$ cat src/rtl/qos_pkg.sv
// Shared parameters, state encoding and helpers for the QoS window controller.
package qos_pkg;

  localparam int N_STREAMS = 4;
  localparam int CNT_W     = 8;
  localparam int PKT_W     = 16;
  localparam int TMO_W     = 24;

  localparam logic [7:0] TS_SYNC_BYTE = 8'h47;

  typedef enum logic [1:0] {
    ST_IDLE,
    ST_CLEAR,
    ST_MEASURE,
    ST_SNAP
  } state_e;

  // A zero packet target would end every window instantly, so floor it at 1.
  function automatic logic [PKT_W-1:0] pkt_target(
    input logic [PKT_W-1:0] window_pkts
  );
    return (window_pkts == '0) ? PKT_W'(1) : window_pkts;
  endfunction

endpackage

$ cat src/rtl/qos_stream_pkt_counter.sv
// Per-stream saturating packet counter with a target-reached flag.
module qos_stream_pkt_counter
  import qos_pkg::*;
(
  input  logic             clk,
  input  logic             reset,
  input  logic             clear,
  input  logic             cnt_en,
  input  logic [PKT_W-1:0] target,
  output logic [PKT_W-1:0] count,
  output logic             reached
);

  logic [PKT_W-1:0] cnt_q;
  logic [PKT_W-1:0] cnt_d;

  always_comb begin
    cnt_d = cnt_q;
    if (clear) begin
      cnt_d = '0;
    end else if (cnt_en && (cnt_q != '1)) begin
      cnt_d = cnt_q + PKT_W'(1);
    end
  end

  always_ff @(posedge clk or posedge reset) begin
    if (reset) begin
      cnt_q <= '0;
    end else begin
      cnt_q <= cnt_d;
    end
  end

  assign count   = cnt_q;
  assign reached = (cnt_q >= target);

endmodule

$ cat src/rtl/qos_window_controller.sv
// Sequences loss-counter measurement windows: count, snapshot, alarm, clear.
module qos_window_controller
  import qos_pkg::*;
(
  input  logic                       clk,
  input  logic                       reset,
  input  logic                       start,
  input  logic                       stop,
  input  logic [N_STREAMS-1:0]       stream_en,
  input  logic [PKT_W-1:0]           window_pkts,
  input  logic [TMO_W-1:0]           timeout_cyc,
  input  logic [CNT_W-1:0]           threshold,
  input  logic [N_STREAMS-1:0]       valid,
  input  logic [N_STREAMS-1:0]       sync,
  input  logic [N_STREAMS*CNT_W-1:0] error_count,
  output logic [N_STREAMS-1:0]       en_reset_counter,
  output logic [N_STREAMS*CNT_W-1:0] err_latched,
  output logic [N_STREAMS-1:0]       alarm,
  output logic [N_STREAMS-1:0]       starved,
  output logic                       window_done,
  output logic                       busy
);

  state_e                     state_q, state_d;
  logic [TMO_W-1:0]           tmo_q, tmo_d;
  logic                       stop_seen_q, stop_seen_d;
  logic [N_STREAMS-1:0]       en_rst_q, en_rst_d;
  logic [N_STREAMS*CNT_W-1:0] err_q, err_d;
  logic [N_STREAMS-1:0]       alarm_q, alarm_d;
  logic [N_STREAMS-1:0]       starved_q, starved_d;
  logic                       done_q, done_d;
  logic                       busy_q, busy_d;

  logic                 in_measure;
  logic                 in_clear;
  logic [PKT_W-1:0]     target;
  logic [N_STREAMS-1:0] cnt_en;
  logic [N_STREAMS-1:0] reached;
  logic [PKT_W-1:0]     pkt_cnt [N_STREAMS];
  logic                 count_end;
  logic                 tmo_hit;
  logic                 tmo_end;
  logic                 win_end;

  assign in_measure = (state_q == ST_MEASURE);
  assign in_clear   = (state_q == ST_CLEAR);
  assign target     = pkt_target(window_pkts);
  assign cnt_en     = {N_STREAMS{in_measure}} & valid & sync & stream_en;

  for (genvar i = 0; i < N_STREAMS; i++) begin : g_cnt
    qos_stream_pkt_counter u_cnt (
      .clk     (clk),
      .reset   (reset),
      .clear   (in_clear),
      .cnt_en  (cnt_en[i]),
      .target  (target),
      .count   (pkt_cnt[i]),
      .reached (reached[i])
    );
  end

  // Disabled streams must not gate; with none enabled only the timeout ends.
  assign count_end = (&(reached | ~stream_en)) & (|stream_en);
  assign tmo_hit   = (timeout_cyc != '0) &&
                     (tmo_q == timeout_cyc - TMO_W'(1));
  assign tmo_end   = tmo_hit & ~count_end;
  assign win_end   = in_measure & (count_end | tmo_hit);

  always_comb begin
    state_d     = state_q;
    stop_seen_d = stop_seen_q;
    unique case (state_q)
      ST_IDLE: begin
        stop_seen_d = 1'b0;
        if (start) state_d = ST_CLEAR;
      end
      ST_CLEAR: begin
        if (stop) stop_seen_d = 1'b1;
        state_d = ST_MEASURE;
      end
      ST_MEASURE: begin
        if (stop) stop_seen_d = 1'b1;
        if (win_end) state_d = ST_SNAP;
      end
      ST_SNAP: begin
        stop_seen_d = 1'b0;
        state_d = (stop_seen_q | stop) ? ST_IDLE : ST_CLEAR;
      end
      default: state_d = ST_IDLE;
    endcase
  end

  always_comb begin
    tmo_d = tmo_q;
    if (in_clear) begin
      tmo_d = '0;
    end else if (in_measure && (tmo_q != '1)) begin
      tmo_d = tmo_q + TMO_W'(1);
    end
  end

  always_comb begin
    en_rst_d  = (state_d == ST_CLEAR) ? stream_en : '0;
    done_d    = (state_d == ST_SNAP);
    busy_d    = (state_d != ST_IDLE);
    err_d     = err_q;
    alarm_d   = alarm_q;
    starved_d = starved_q;
    if (win_end) begin
      err_d = error_count;
      for (int i = 0; i < N_STREAMS; i++) begin
        alarm_d[i]   = stream_en[i] &
                       (error_count[i*CNT_W +: CNT_W] > threshold);
        starved_d[i] = tmo_end & stream_en[i] &
                       (pkt_cnt[i] < window_pkts);
      end
    end
  end

  always_ff @(posedge clk or posedge reset) begin
    if (reset) begin
      state_q     <= ST_IDLE;
      tmo_q       <= '0;
      stop_seen_q <= 1'b0;
      en_rst_q    <= '0;
      err_q       <= '0;
      alarm_q     <= '0;
      starved_q   <= '0;
      done_q      <= 1'b0;
      busy_q      <= 1'b0;
    end else begin
      state_q     <= state_d;
      tmo_q       <= tmo_d;
      stop_seen_q <= stop_seen_d;
      en_rst_q    <= en_rst_d;
      err_q       <= err_d;
      alarm_q     <= alarm_d;
      starved_q   <= starved_d;
      done_q      <= done_d;
      busy_q      <= busy_d;
    end
  end

  assign en_reset_counter = en_rst_q;
  assign err_latched      = err_q;
  assign alarm            = alarm_q;
  assign starved          = starved_q;
  assign window_done      = done_q;
  assign busy             = busy_q;

endmodule

$ cat config.mk
export PLATFORM = ihp-sg13g2
export DESIGN_NAME = qos_window_controller
export DESIGN_NICKNAME = d
export VERILOG_FILES = /design/src/rtl/qos_pkg.sv /design/src/rtl/qos_stream_pkt_counter.sv /design/src/rtl/qos_window_controller.sv
export SDC_FILE = /design/constraint.sdc
export NUM_CORES = 1
export LEC_CHECK = 0
export BUFFER_PORTS_ARGS = -buffer_cell sg13g2_buf_4
export CAP_MARGIN = 20
export CELL_PAD_IN_SITES_DETAIL_PLACEMENT = 1
export CELL_PAD_IN_SITES_GLOBAL_PLACEMENT = 1
export CORE_AREA = 35 35 350 196
export CTS_CLUSTER_DIAMETER = 30
export CTS_CLUSTER_SIZE = 4
export DETAILED_ROUTE_END_ITERATION = 10
export DIE_AREA = 0 0 385 231
export PLACE_DENSITY = 0.67
export SLEW_MARGIN = 0
export SYNTH_ARGS = -nofsm -noshare
export SYNTH_HDL_FRONTEND = slang
export SYNTH_SLANG_ARGS = --single-unit
$ cat constraint.sdc
create_clock -name clk -period 7.5 [get_ports clk]
set_input_delay 1.125 -clock clk [delete_from_list [all_inputs] [get_ports clk]]
set_output_delay 1.125 -clock clk [all_outputs]
set_load 0.03 [all_outputs]
==> flow_summary.yaml <==
die:
  num_io_pins: 142
  rows: 41
  start_util_pct: 35.2
  core_area_sq_um: 48800
  die_x_um: 385
  nWellTaps: 0
  die_y_um: 231
  die-area_sq_um: 88900
sta:
  setup_viol: 0
  fin_skew_ps: 12.5
  fin_tns_setup_ps: 0
  period_minus_slack_ps: 3920
  maxSlewHeadroom_pct: 81.7
  drv_fanout: 1
  setup_slack_ps: 3580
  slew_viol_final: 0
  rsz0062_at_grt: "false"
  fmax_mhz: 255
  finalCritPeriodShare_pct: 52.3
  worst_pin_slew_ps: 459
  hold_violations: 0
cells_and_area:
  syn2layout_area_growth_pct: 21.3
  nets: 1416
  final_cells: 1327
  drive_above_1_share_pct: 14.8
  final.fill_count: 3337
  stdcell_area_sq_um: 20800
  diodes: 0
critical_path:
  critPathCaptureType: "flop"
  critPathTopFamily: "simple AND/OR/NAND/NOR gates"
  reg2reg_depth: 13
  required_ps: 7670
  r2r_slack_ps: 4640
  cp-start-kind: "input port"
  crit_slowest_cell: "nand4_1"
  path_common_cell: "buf_1"
  crit_buf_inv: 5
  critPathMaxStageDelay_ps: 460
  path_max_fanout: 8
  cp.arrival_ps: 4090
  cp_num_cells: 14
  criticalPathCategory: "in2reg"
  crit_chain: "buf_4, nor4_1, nand4_1, or4_1, mux2_1, nor2_1, o21ai_1, and4_1, o21ai_1, buf_1, buf_1, buf_1, buf_1, mux2_1"
clock_network:
  cts_buffers: 49
  clk_latency_ps: 300
  cts_root_buf: "buf_16"
  clk_transition_reported_paths_ps: 20
  postCtsResizedCells: 0
  hold_buffers: 0
  cts_tree: "built"
  cts_setup_buffers: 0
  clock-sinks: 137
  htree_levels: 5
  clockBufferDepth: 3
global_routing:
  grt_pass1_wl_mm: 66.7
  antenna_found_initial: 0
  grt_start_max_net_pins: 17
  overflow: 0
  grt_util_all_layers_pct: 6.39
  grt_pass1_vias: 8935
placed_design:
  pre_cts_ws_ps: 3230
  globalplace.congestion: 0.515
  port_buffers: 141
  dp_hpwl_mm: 36.1
  dp.cells: 1269
  placed_area_sq_um: 18600
synthesis:
  ys_ff_latch: 137
  synth.area.top_cells: "dfrbpq_1 39%, nor2_1 5.2%, mux2_1 5.0%"
  synth_area_leader_cell: "dfrbpq_1"
  synth_xor_area_share_pct: 9.21
  synthMuxAreaShare_pct: 4.96
  synth_compound_area_share_pct: 9.83
  synth_cells: 1159
  synth_warnings: 1
  synth-main-ff-cell: "dfrbpq_1"
  synth_seq_area_share_pct: 39.1
  syn_nets: 1255
  yosys.area.top_type_share_pct: 39.1
  syn_avg_cell_area_sq_um: 14.8
  ys_types: 34
  synth-simple-area-share_pct: 28.5
  synth.cell_area_sq_um: 17200
  synth_comb_area_leader: "simple AND/OR/NAND/NOR gates"
min_path:
  hold_path_class: "reg2reg"
  holdPathStages: 2
drt:
  drtAntennaViolNets: 0
  detail_route.iter0.violations: 462
  drt_first_pass_iters: 4
  drc: 0
  routed_wl_mm: 44.5
  wl_per_cell_um: 33.5
  viasPerCell: 6.41
  vias: 8502
power:
  power_density_nw_per_um2: 146
  leakagePower_uw: 1.78
  vdd_drop_max_v: 0.00249
job:
  maxCapViolations: 0
run_status:
  violations: "fanout limit"
  status: "complete, but fails checks"
placed cells by master (no fill, tap or decap):
cell type / Yosys / layout
buf_1: 63 / 65
or3_1: 2 / 2
inv_1: 57 / 66
and2_1: 17 / 17
nand3b_1: 7 / 7
nand2b_1: 59 / 59
nand2_1: 72 / 72
nor4_1: 38 / 38
nand3_1: 40 / 40
a21o_1: 14 / 14
buf_16: 7 / 49
xnor2_1: 56 / 56
or2_1: 6 / 6
a21oi_2: 1 / 1
a21oi_1: 57 / 57
nor2_1: 122 / 122
o21ai_1: 82 / 82
a221oi_1: 11 / 11
nor2_2: 1 / 1
xor2_1: 53 / 53
and4_1: 12 / 12
nor2b_1: 69 / 69
or4_1: 6 / 6
nor4_2: 2 / 2
nand4_1: 45 / 45
buf_4: 4 / 141
and3_1: 5 / 5
mux2_1: 47 / 47
nor3_1: 36 / 36
a22oi_1: 7 / 7
nor3_2: 2 / 2
dfrbpq_1: 137 / 137
final timing paths:
path | start | to
max | timeout_cyc[6] | err_latched[17]
min | tmo_q[23] | tmo_q[23]
max reg2reg | tmo_q[14] | err_latched[17]
min reg2reg | tmo_q[23] | tmo_q[23]
max in group asynchronous | reset | g_cnt[1].u_cnt.count[6]
min in group asynchronous | reset | err_latched[30]
stage by stage:
step                      hold WS [ps]  util, %  total power [uW]
after global placement             295     38.0              1760
after floorplan                    286        -              1570
after detailed placement           303     38.0              1770
after CTS                          312     42.7              3070
final                              313     42.7              3050
after global routing               325     42.7              3160
where the power goes:
part | switching [uW] | total (uW) | internal (uW)
Combinational | 318 | 550 | 231
Sequential | 52.8 | 1210 | 1160
Clock | 336 | 1290 | 948
Total | 707 | 3050 | 2340
per-layer routing:
metal / track usage (%) / wire, um
Metal3: 9.06 / 17100
Metal5: 0 / 0
Metal2: 17.2 / 26600
Metal4: 0.106 / 797
cells by family after synthesis:
logic type,after synthesis
simple gates,541
mux,47
xor+xnor,109
flops,137
compound gates,172
buf+inv,153
worst min-delay path: cells and delay by family, from the launching register on:
family	cells	cell delay (ps)
AOI/OAI and AO/OA	1	40
DFF	1	190
and+or+nand+nor	1	50
synthesized netlist by cell type (2+ instances only):
cell	instances
a21o_1	14
a21oi_1	57
a221oi_1	11
a22oi_1	7
and2_1	17
and3_1	5
and4_1	12
buf_1	63
buf_16	7
buf_2	15
buf_4	4
buf_8	7
dfrbpq_1	137
inv_1	57
mux2_1	47
nand2_1	72
nand2b_1	59
nand3_1	40
nand3b_1	7
nand4_1	45
nor2_1	122
nor2b_1	69
nor3_1	36
nor3_2	2
nor4_1	38
nor4_2	2
o21ai_1	82
or2_1	6
or3_1	2
or4_1	6
xnor2_1	56
xor2_1	53
state kept, by name, indices dropped and copies added, names as in the netlist:
signal / count
alarm: 4
busy: 1
en_reset_counter: 4
err_latched: 32
g_cnt.u_cnt.count: 64
starved: 4
state_q: 2
stop_seen_q: 1
tmo_q: 24
window_done: 1
cell type report:
type | instances | area (sq um) | area share (%)
multi-input cells | 869 | 9020 | 43.3
flip-flops and latches | 137 | 6710 | 32.2
repair buffers | 206 | 2520 | 12.1
clock inverters | 9 | 49.0 | 0.235
clock buffers | 49 | 2220 | 10.7
inverters | 57 | 310 | 1.49
No activity file was read; power rests on OpenSTA's default activity.
